--- config.mk ---
export PLATFORM = asap7
export DESIGN_NAME = led_scan_ctrl
export DESIGN_NICKNAME = d
export VERILOG_FILES = /design/src/rtl/led_scan_ctrl.sv
export SDC_FILE = /design/constraint.sdc
export NUM_CORES = 1
export LEC_CHECK = 0
export BUFFER_PORTS_ARGS = -buffer_cell BUFx3_ASAP7_75t_R
export CAP_MARGIN = 5
export CELL_PAD_IN_SITES_DETAIL_PLACEMENT = 1
export CELL_PAD_IN_SITES_GLOBAL_PLACEMENT = 1
export CORE_AREA = 1 1 9.1 9.3
export CORNER = BC
export DETAILED_ROUTE_END_ITERATION = 10
export DIE_AREA = 0 0 10.1 10.3
export PLACE_DENSITY_LB_ADDON = 0.1
export SYNTH_ARGS = -nofsm -noshare
export SYNTH_HDL_FRONTEND = slang
export SYNTH_SLANG_ARGS = --single-unit
export TNS_END_PERCENT = 20
--- constraint.sdc ---
# times in ps, capacitances in fF
create_clock -name clk -period 200 [get_ports clk]
set_input_delay 20 -clock clk [delete_from_list [all_inputs] [get_ports clk]]
set_output_delay 20 -clock clk [all_outputs]
set_load 1 [all_outputs]
--- src/rtl/led_scan_ctrl.sv ---
// led_scan_ctrl
// Frame-scan sequencer for an LED-matrix panel using binary-coded modulation.
// For every row and every bit plane it shifts one row of columns, blanks the
// panel, pulses latch, then lights the panel for BASE_DISPLAY << plane cycles.
//
// Ports:
//   clk        in   single clock, all state updates on posedge
//   rst        in   synchronous active-low reset
//   start      in   begin one frame; level, sampled only while idle
//   busy       out  high from the first shift cycle to the last display cycle
//   col        out  current column (framebuffer read address)
//   row        out  current row (framebuffer address and panel row address)
//   plane      out  current bit plane
//   shift_en   out  one cycle per column: shift strobe and read enable
//   latch      out  one-cycle latch pulse
//   oe_n       out  panel output enable, active low
//   frame_done out  one-cycle pulse in the first idle cycle after a full frame
//
// Handshake: start is a plain level request. It is honoured on the rising
// edge where the sequencer is idle (including the frame_done cycle) and is
// ignored at every other time; there is no ready/ack signal, busy=0 means
// the next sampled start will be taken.
//
// All outputs are registered: each state transition also loads the output
// values for the state being entered, so nothing combinational reaches a pin.
// Read data from the framebuffer arrives one cycle after shift_en; the
// downstream shifter is expected to delay shift_en to match.
module led_scan_ctrl #(
  parameter int COLS         = 64,
  parameter int ROWS         = 16,
  parameter int PLANES       = 8,
  parameter int BLANK_CYCLES = 2,
  parameter int BASE_DISPLAY = 4
) (
  input  logic                      clk,
  input  logic                      rst,
  input  logic                      start,
  output logic                      busy,
  output logic [$clog2(COLS)-1:0]   col,
  output logic [$clog2(ROWS)-1:0]   row,
  output logic [$clog2(PLANES)-1:0] plane,
  output logic                      shift_en,
  output logic                      latch,
  output logic                      oe_n,
  output logic                      frame_done
);

  localparam int COL_W   = $clog2(COLS);
  localparam int ROW_W   = $clog2(ROWS);
  localparam int PLANE_W = $clog2(PLANES);

  // Wide enough for the longest display interval, so it never overflows.
  localparam int DLY_MAIN = $clog2(BASE_DISPLAY << (PLANES - 1)) + 1;
  localparam int DLY_BLK  = $clog2(BLANK_CYCLES) + 1;
  localparam int DLY_W    = (DLY_MAIN > DLY_BLK) ? DLY_MAIN : DLY_BLK;

  localparam logic [COL_W-1:0]   LAST_COL   = COL_W'(COLS - 1);
  localparam logic [ROW_W-1:0]   LAST_ROW   = ROW_W'(ROWS - 1);
  localparam logic [PLANE_W-1:0] LAST_PLANE = PLANE_W'(PLANES - 1);
  localparam logic [DLY_W-1:0]   BLANK_INIT = DLY_W'(BLANK_CYCLES - 1);

  typedef enum logic [2:0] {
    IDLE    = 3'd0,
    SHIFT   = 3'd1,
    BLANK   = 3'd2,
    LATCH   = 3'd3,
    DISPLAY = 3'd4
  } state_t;

  // state is kept as a named enum register so checkers can bind to it.
  state_t           state;
  logic [DLY_W-1:0] dly;

  always_ff @(posedge clk) begin
    if (!rst) begin
      state      <= IDLE;
      col        <= '0;
      row        <= '0;
      plane      <= '0;
      dly        <= '0;
      busy       <= 1'b0;
      shift_en   <= 1'b0;
      latch      <= 1'b0;
      oe_n       <= 1'b1;
      frame_done <= 1'b0;
    end else begin
      // frame_done is a single-cycle pulse; only the DISPLAY exit sets it.
      frame_done <= 1'b0;
      case (state)
        IDLE: begin
          if (start) begin
            state    <= SHIFT;
            col      <= '0;
            shift_en <= 1'b1;
            busy     <= 1'b1;
          end
        end

        SHIFT: begin
          if (col == LAST_COL) begin
            state    <= BLANK;
            col      <= '0;
            shift_en <= 1'b0;
            dly      <= BLANK_INIT;
          end else begin
            col <= col + 1'b1;
          end
        end

        // dly counts down to zero; the state lasts dly_init + 1 cycles.
        BLANK: begin
          if (dly == '0) begin
            state <= LATCH;
            latch <= 1'b1;
          end else begin
            dly <= dly - 1'b1;
          end
        end

        LATCH: begin
          state <= DISPLAY;
          latch <= 1'b0;
          oe_n  <= 1'b0;
          dly   <= DLY_W'((BASE_DISPLAY << plane) - 1);
        end

        DISPLAY: begin
          if (dly == '0) begin
            oe_n <= 1'b1;
            if (plane != LAST_PLANE) begin
              state    <= SHIFT;
              plane    <= plane + 1'b1;
              shift_en <= 1'b1;
            end else if (row != LAST_ROW) begin
              state    <= SHIFT;
              plane    <= '0;
              row      <= row + 1'b1;
              shift_en <= 1'b1;
            end else begin
              state      <= IDLE;
              plane      <= '0;
              row        <= '0;
              busy       <= 1'b0;
              frame_done <= 1'b1;
            end
          end else begin
            dly <= dly - 1'b1;
          end
        end

        default: begin
          state    <= IDLE;
          busy     <= 1'b0;
          shift_en <= 1'b0;
          latch    <= 1'b0;
          oe_n     <= 1'b1;
        end
      endcase
    end
  end

endmodule

==> results of run 1 <==
## final timing paths
| path | from | endpoint | slack, ps | depth (start not counted) |
|---|---|---|---|---|
| min reg2reg | dly[9] | dly[9] | 47 | 2 |
| min | start | busy | 9 | 3 |
| max reg2reg | state[1] | dly[4] | 13 | 5 |
| max | state[1] | dly[4] | 13 | 5 |
## cells in the mapped netlist (2+ instances only)
library cell / number
AND4x2: 2
AND2x2: 18
OR2x2: 4
AO21x1: 12
AO32x1: 9
OA21x2: 13
OAI21x1: 10
AND3x1: 10
NAND2x1: 8
INVx1: 33
OR3x1: 15
OA211x2: 15
NOR2x1: 5
XNOR2x2: 8
BUFx2: 9
DFFHQNx1: 31
## per-stage QoR
stage	power [mW]	instances	cell area, um2
6_report	0.587	320	32.1
2_1_floorplan	0.418	219	26.7
3_3_place_gp	0.448	312	31.4
5_1_grt	0.605	320	32.1
3_5_place_dp	0.450	312	31.4
4_1_cts	0.591	320	32.1
## power breakdown
part / switching [mW] / internal [mW] / leakage (nW) / total [mW]
Sequential: 0.00815 / 0.247 / 5.04 / 0.255
Clock: 0.0827 / 0.0639 / 0.435 / 0.147
Combinational: 0.0855 / 0.101 / 17.0 / 0.186
Total: 0.176 / 0.411 / 22.5 / 0.587
## placed cells by master (no fill, tap or decap), types with 9 or more instances in the layout
master | netlist | layout
OAI21x1 | 10 | 10
OA21x2 | 13 | 13
INVx1 | 33 | 33
BUFx3 | 0 | 43
AND2x2 | 18 | 18
AO21x1 | 12 | 12
DFFHQNx1 | 31 | 31
OR3x1 | 15 | 15
AND3x1 | 10 | 10
AO32x1 | 9 | 9
OA211x2 | 15 | 15
## sequential cells by signal, summed over array words and instances (netlist names)
signal,count
busy,1
col,6
dly,10
frame_done,1
latch,1
oe_n,1
plane,3
row,4
shift_en,1
state,3
## cells by family (layout without fill, tap and decap cells)
group	Yosys count	count (layout)	synth area share
simple gates	71	71	0.253
compound gates	64	64	0.267
buf+inv	44	85	0.0873
flops	31	31	0.338
xor+xnor	9	9	0.0540
## metal layers
layer,up-vias,global-route usage,part of all wire,wire [um]
M1,839,-,-,-
M2,1137,0.153,0.39,227
M3,92,0.143,0.50,292
M4,13,0.0239,0.078,45
M5,0,0.0195,0.024,14
M6,0,0,0,0
M7,-,0,0,0
## worst register-to-register path, stage by stage, from the launching register on
cell and delay (ps):
DFFHQNx1 62, XOR2x2 37, NAND2x1 8, OA21x2 29, NOR2x2 20, OA211x2 24
## final cells by class
cell class              instances  area share
well taps                      60      0.0545
repair buffers                 43       0.117
inverters                      34      0.0477
multi-input cells             144       0.478
clock buffers                   8      0.0209
flip-flops and latches         31       0.282
==> impl_metrics.csv, run 1 <==
group,metric,value,unit
yosys,yosys.area.top_type,"DFFHQNx1",
sta,setup_slack,12.7,ps
place,dp_hpwl,450,um
sta,fin_crit,187,ps
sta,clock_skew,2.75,ps
drt,drt_iter0_markers,28,
drt,routed-via-count,2081,
global_routing,grt_usage,0.0699,
yosys,ys_ff_latch,31,
run,drv_cap,0,
yosys,synthFlopType,"DFFHQNx1",
power_and_ir_drop,power_density,18300,nW/um2
sta,hold_viol,0,
drt,drc,0,
setup_path,critPathArrivalTime,217,ps
sta,slew_violations,0,
setup_path,path_max_fanout,9,
place,place_worst_setup_slack,6.84,ps
clock_network,clock_path_buffers,2,
yosys,ys_async_sr_fraction,0,
sta,worst_slew_margin_rel,0.816,
setup_path,cp_top_family,"flip-flops",
setup_path,crit_type,"register to register",
yosys,synth.area.top_cells,"DFFHQNx1, OA211x2, AND2x2",
global_routing,grt_pass1_vias,2030,
clock_network,htreeDepth,2,
drt,detail_route.wl_per_cell,1.81,um
global_routing,grt_pass1_wl,939,um
sta,rsz0062_at_grt,"no",
final_layout,antenna_cells,0,
final_layout,fin_util,0.492,
drt,first_pass_iters,3,
yosys,yosysSeqAreaShare,0.338,
setup_path,cp_num_buf_inv,0,
clock_network,hold_buffers,0,
final_layout,nFillCells,458,
setup_path,required,230,ps
clock_network,cts_tree,"done",
final_layout,multi_input_area,15.3,um2
power_and_ir_drop,ir_drop,3.75,mV
min_path,min_path_type,"primary input to register",
floorplan,initial_core_util,0.410,
drt,drt_wl_total,580,um
floorplan,dieArea,104,um2
yosys,synth_cell_types,33,
run_status,status,"finished clean",
clock_network,clkSinkCount,31,
place,gp_congestion,0.536,
place,io_buffer_count,20,
setup_path,path_cells,"XOR2x2 -> NAND2x1 -> OA21x2 -> NOR2x2 -> OA211x2",
final_layout,seqCellArea,9.04,um2
yosys,syn_area,26.7,um2
clock_network,clock_latency,37,ps
power_and_ir_drop,p_leak,22.5,nW
clock_network,cts_resized,0,
sta,totalNegativeSetupSlack,0,ps
setup_path,end_kind,"register",
sta,tightest_slew,59.0,ps
floorplan,chipWidth,10.1,um
global_routing,grt_max_degree,33,
floorplan,num_rows,30,
yosys,synth_nets,222,
drt,ant_nets,0,
yosys,synth_top_area_frac,0.338,
clock_network,postCtsSetupBuffers,0,
yosys,postSynthCellCount,219,
clock_network,clk_pin_slew,22,ps
setup_path,start_kind,"register",
floorplan,io_pins,21,
final_layout,area_growth,20.1,%
yosys,ys_warn_count,1,
floorplan,fp.dieH,10.3,um
sta,fmax,5340,MHz
yosys,syn_avg_cell_area,0.122,um2
clock_network,ctsRootBufferMaster,"BUFx2",
clock_network,cts-buffers-inserted,5,
final_layout,final_nets,262,
final_layout,drive_gt1_frac,0.450,
setup_path,crit_path_top_delay_cell,"DFFHQNx1",
drt,viasPerCell,6.50,
floorplan,fp.coreArea,65.2,um2
sta,fin_crit_sh,0.936,
global_routing,grt_remaining_overflow,0,
sta,setup_viol,0,
sta,hold_ws,9.36,ps
setup_path,cpPeakStageDelay,62,ps
(Power assumes the default switching activity.)
==> inputs of run 2 (changes only) <==
- CORE_AREA: 1 1 9.1 9.3 -> 1 1 9.3 9.5
- DIE_AREA: 0 0 10.1 10.3 -> 0 0 10.3 10.5
- GPL_TIMING_DRIVEN: not set -> 0
==> run 2 against run 1 <==
- utilization shrank 3.6 points
- sequential power is essentially flat
- non-clock buffer count shrank 6
- maximum frequency shrank 4.1%
- wire length shrank 1.4%
==> impl_metrics.csv, run 2 (synthesis results as in run 1) <==
group,metric,value,unit
sta,worst_slew_margin_rel,0.849,
final_layout,layout_commonest_cell,"INVx1",
floorplan,num_rows,31,
setup_path,end_kind,"register",
setup_path,crit_type,"register to register",
drt,m3_length,276,um
sta,fin_crit_sh,0.976,
clock_network,cts_tree,"done",
sta,rsz0062_at_grt,"yes",
min_path,whs_path_depth,3,
floorplan,fp.dieH,10.5,um
global_routing,grt_pass1_wl,940,um
place,io_buffer_count,20,
place,dp_hpwl,423,um
drt,viasPerCell,6.57,
power_and_ir_drop,p_leak,21.2,nW
floorplan,fp.coreArea,69.2,um2
final_layout,antenna_cells,0,
sta,clock_skew,3.44,ps
drt,routed-via-count,2077,
sta,tightest_slew,48.2,ps
power_and_ir_drop,ir_drop,3.11,mV
floorplan,initial_core_util,0.386,
power_and_ir_drop,power_density,18700,nW/um2
clock_network,hold_buffers,0,
setup_path,path_cells,"BUFx2 -> INVx4 -> AND3x1 -> BUFx2 -> NOR2x1 -> AO221x1 -> OA211x2",
final_layout,regMostFlops,"dly",
global_routing,grt_usage,0.0678,
clock_network,clock_latency,38,ps
clock_network,ctsRootBufferMaster,"BUFx2",
final_layout,reg_top3,"dly (10), col (6), row (4)",
sta,fin_crit,195,ps
power_and_ir_drop,finalPower,0.591,mW
clock_network,clk_pin_slew,23,ps
setup_path,cpPeakStageDelay,37,ps
drt,first_pass_iters,3,
drt,m4_length,21,um
setup_path,critPathArrivalTime,235,ps
floorplan,dieArea,108,um2
place,dpl.cell_count,301,
setup_path,required,240,ps
setup_path,crit_path_top_delay_cell,"DFFHQNx1",
setup_path,cp_num_buf_inv,3,
final_layout,layout_common_cells,"INVx1, DFFHQNx1, BUFx3, AND2x2",
clock_network,clock_path_buffers,2,
setup_path,worstReg2RegStart,"state[0]",
final_layout,final_nets,256,
global_routing,grt_max_degree,11,
drt,drt_iter0_markers,44,
run_status,status,"finished clean",
sta,fmax,5120,MHz
final_layout,largest_reg_flops,10,
global_routing,grt_pass1_vias,1962,
drt,ant_nets,0,
sta,hold_ws,1.99,ps
setup_path,crit_path_frequent_cell,"BUFx2",
final_layout,area_growth,18.2,%
setup_path,cp_top_family,"buffers and inverters",
final_layout,drive_gt1_frac,0.441,
clock_network,clkSinkCount,31,
final_layout,fin_util,0.456,
drt,drt_wl_total,572,um
floorplan,io_pins,21,
sta,totalNegativeSetupSlack,0,ps
global_routing,grt_remaining_overflow,0,
setup_path,reg2reg_slack,5,ps
sta,slew_violations,0,
drt,wl_m2,257,um
floorplan,chipWidth,10.3,um
final_layout,stdcell_count,316,
clock_network,htreeDepth,2,
setup_path,path_max_fanout,9,
setup_path,rr_worst_depth,7,
sta,setup_viol,0,
setup_path,startpoint,"state[0]",
sta,hold_viol,0,
setup_path,crit_end,"shift_en",
place,gp_congestion,0.537,
drt,drc,0,
setup_path,start_kind,"register",
setup_path,r2r_end,"shift_en",
run,drv_cap,0,
drt,detail_route.wl_per_cell,1.81,um
min_path,min_path_type,"primary input to register",
setup_path,path_depth,7,
clock_network,cts-buffers-inserted,5,
==> run 2: cell count changes in the layout (fill, tap and decap cells not counted) <==
cell,before,now
BUFx6f,0,1
DFFHQNx2,0,1
DFFHQNx1,31,30
BUFx2,6,15
BUFx3,43,27
==> run 2: power by group <==
group	leakage (nW)	internal [mW]	switching (mW)
Clock	0.435	0.0639	0.0835
Sequential	5.08	0.247	0.00749
Combinational	15.7	0.102	0.0868
Total	21.2	0.413	0.178
==> run 2: worst min path at each step <==
| stage | slack (ps) | start | end |
|---|---|---|---|
| 6_report | 2 | rst | dly[7] |
| 5_1_grt | 0.8 | rst | dly[7] |
| 4_1_cts | 0.4 | rst | dly[7] |
| 3_5_place_dp | 43 | rst | dly[7] |
| 3_3_place_gp | 43 | rst | dly[7] |
| 2_1_floorplan | 24 | rst | dly[7] |
==> run 2: area by class of cell <==
type                    count  area (um2)
repair buffers             27        2.36
flip-flops and latches     31        9.05
clock buffers               8       0.671
well taps                  62        1.81
plain buffers              10       0.802
inverters                  34        1.53
multi-input cells         144        15.3
fillers                   487        37.6
==> run 2: worst reg2reg max path: stages (launching register included) <==
cell and delay, ps:
DFFHQNx1 37, BUFx2 24, INVx4 12, AND3x1 19, BUFx2 22, NOR2x1 29, AO221x1 28, OA211x2 25
==> run 2: timing repair <==
| item | CTS | global route |
|---|---|---|
| pin swaps | 1 | 5 |
| setup buffers | 5 | 2 |
| gates resized for setup | 1 | 0 |
| endpoints found under the setup margin | 10 | 9 |
==> run 2: per-stage QoR <==
stage	setup WS, ps	area (um2)
2_1_floorplan	2.09	26.7
3_3_place_gp	-16.2	30.3
3_5_place_dp	-15.3	30.3
4_1_cts	1.06	31.4
5_1_grt	-1.86	31.6
6_report	4.84	31.6
==> run 2: routing by layer <==
metal  global-route usage  up-vias  share of wire
M7                      0        -              0
M4                 0.0173       20          0.037
M5                 0.0211        0          0.028
M2                  0.156     1166           0.45
M6                      0        0              0
M3                  0.134       64           0.48
M1                      -      827              -
==> inputs of run 3 (changes only) <==
- BUFFER_PORTS_ARGS: -buffer_cell BUFx3_ASAP7_75t_R -> -buffer_cell BUFx2_ASAP7_75t_R
==> run 3 against run 2 <==
- via count is 0.34% lower
- register-to-register slack barely moved
- cell count is 1.3% higher
- total power rose by 1.8%
- largest power group unchanged
- sequential share of layout area down 0.073 points
- non-clock buffer count up 4
- global-route usage is essentially flat
- combinational power is 6% higher
- wire length grew 2.3%
- sequential power is essentially flat
- clock-buffer cell count stayed put
==> impl_metrics.csv, run 3 (synthesis results as in run 1) <==
group,metric,value,unit
place,dp_hpwl,431,um
global_routing,grt_usage,0.0681,
clock_network,clock_path_buffers,2,
run,drv_cap,0,
sta,tightest_slew,47.2,ps
setup_path,crit_type,"register to register",
drt,viasPerCell,6.47,
power_and_ir_drop,p_leak,21.0,nW
drt,ant_nets,0,
global_routing,globalRoutem2Util,0.159,
final_layout,final_nets,260,
drt,detail_route.wl_per_cell,1.83,um
sta,fin_crit,195,ps
drt,drc,0,
power_and_ir_drop,swShare,0.298,
power_and_ir_drop,p_comb_frac,0.333,
floorplan,initial_core_util,0.386,
global_routing,grt.m3_usage,0.135,
sta,worst_slew_margin_rel,0.853,
power_and_ir_drop,ir_drop,3.49,mV
sta,setup_viol,0,
sta,rsz0062_at_grt,"yes",
clock_network,clk_pin_slew,23,ps
drt,m3_length,278,um
floorplan,io_pins,21,
clock_network,cts_tree,"done",
power_and_ir_drop,seq_power_share,0.423,
global_routing,grt_pass1_wl,942,um
sta,fmax,5120,MHz
final_layout,largest_reg_flops,10,
clock_network,hold_buffers,0,
setup_path,path_max_fanout,5,
final_layout,layout_commonest_cell,"BUFx2",
final_layout,area_growth,18.7,%
drt,m4_length,25,um
sta,clock_skew,3.84,ps
power_and_ir_drop,switching_power,0.179,mW
final_layout,antenna_cells,0,
global_routing,grtUsagem4,0.0173,
setup_path,start_kind,"register",
sta,slew_violations,0,
place,io_buffer_count,20,
floorplan,num_rows,31,
run_status,status,"finished clean",
final_layout,reg_top3,"dly (10), col (6), row (4)",
floorplan,dieArea,108,um2
drt,routed-via-count,2070,
clock_network,clock_latency,38,ps
power_and_ir_drop,p_int,0.422,mW
min_path,holdPathEnd,"dly[7]",
global_routing,grt_remaining_overflow,0,
setup_path,required,238,ps
global_routing,grt_pass1_vias,1902,
setup_path,rr_worst_depth,5,
min_path,whs_path_depth,3,
clock_network,htreeDepth,2,
clock_network,ctsRootBufferMaster,"BUFx2",
final_layout,layout_common_cells,"BUFx2, INVx1, DFFHQNx1, AND2x2",
clock_network,clkSinkCount,31,
min_path,min_from,"rst",
global_routing,grt-busiest-layer,"M2",
final_layout,design_area,31.7,um2
setup_path,reg2reg_slack,5,ps
min_path,min_path_type,"primary input to register",
power_and_ir_drop,power_density,19000,nW/um2
sta,totalNegativeSetupSlack,0,ps
power_and_ir_drop,clockPowerShare,0.244,
floorplan,fp.coreArea,69.2,um2
setup_path,end_kind,"register",
floorplan,chipWidth,10.3,um
final_layout,regMostFlops,"dly",
drt,drt_wl_total,585,um
sta,hold_viol,0,
sta,fin_crit_sh,0.977,
floorplan,fp.dieH,10.5,um
global_routing,grt_max_degree,11,
setup_path,worstReg2RegStart,"col[3]",
clock_network,cts-buffers-inserted,5,
setup_path,critPathArrivalTime,233,ps
setup_path,r2r_end,"dly[3]",
drt,wl_m2,265,um
final_layout,drive_gt1_frac,0.457,
drt,drt_iter0_markers,68,
drt,first_pass_iters,3,
place,dpl_cell_area,30.0,um2
final_layout,nFillCells,476,
place,gp_congestion,0.533,
run 3: cell types whose count changed in the layout (fill, tap and decap cells not counted):
| cell | delta |
|---|---|
| DFFHQNx2 | +1 |
| NOR2x1 | -1 |
| BUFx3 | -16 |
| DFFHQNx1 | -1 |
| BUFx2 | +20 |
| NOR2x2 | +1 |
run 3: cell type report:
cell class / instances / area (um2) / area share
plain buffers: 10 / 0.802 / 0.0253
inverters: 34 / 1.53 / 0.0483
multi-input cells: 144 / 15.4 / 0.486
well taps: 62 / 1.81 / 0.0570
flip-flops and latches: 31 / 9.07 / 0.286
repair buffers: 31 / 2.42 / 0.0764
clock buffers: 8 / 0.671 / 0.0212
run 3: critical path: stages (launching register included):
cell and delay (ps):
DFFHQNx1 50, OR5x1 45, OR2x2 22, AO32x1 29, OR3x1 23, OA211x2 26
run 3: layer usage:
layer	share of wire	vias up
M7	0	-
M1	-	835
M4	0.043	17
M5	0.027	0
M2	0.45	1135
M6	0	0
M3	0.48	83
run 3: per-stage QoR:
| step | cells | setup slack [ps] | total power [mW] | utilization | hold WS (ps) |
|---|---|---|---|---|---|
| 6_report | 320 | 4.58 | 0.601 | 0.458 | 3.19 |
| 5_1_grt | 320 | -0.829 | 0.622 | 0.458 | 2.33 |
| 4_1_cts | 314 | 0.467 | 0.585 | 0.450 | 2.36 |
| 3_5_place_dp | 301 | -15.8 | 0.438 | 0.433 | 45.3 |
| 3_3_place_gp | 301 | -15.9 | 0.438 | 0.433 | 44.6 |
| 2_1_floorplan | 219 | 2.09 | 0.418 | - | 23.7 |
run 3: power by group through the flow:
stage          Sequential (mW)  Combinational, mW  Clock (mW)
3_3_place_gp             0.267              0.172           0
6_report                 0.255              0.200       0.147
5_1_grt                  0.255              0.208       0.158
3_5_place_dp             0.267              0.171           0
2_1_floorplan            0.265              0.152           0
4_1_cts                  0.254              0.181       0.150
run 3: worst max path at each step:
stage          startpoint     end  slack (ps)  depth (start not counted)
2_1_floorplan      dly[0]  dly[3]           2                          6
3_3_place_gp       dly[0]  dly[4]         -16                          6
3_5_place_dp       dly[0]  dly[4]         -16                          6
4_1_cts            dly[1]  dly[0]         0.5                          6
5_1_grt          state[0]  dly[3]        -0.8                          7
6_report           col[3]  dly[3]           5                          5
run 3: what timing repair did:
item | CTS | global route
resized for setup | 2 | 1
setup buffers | 5 | 6
setup endpoints to repair | 10 | 10
cloned | 0 | 0
pin swaps | 2 | 4
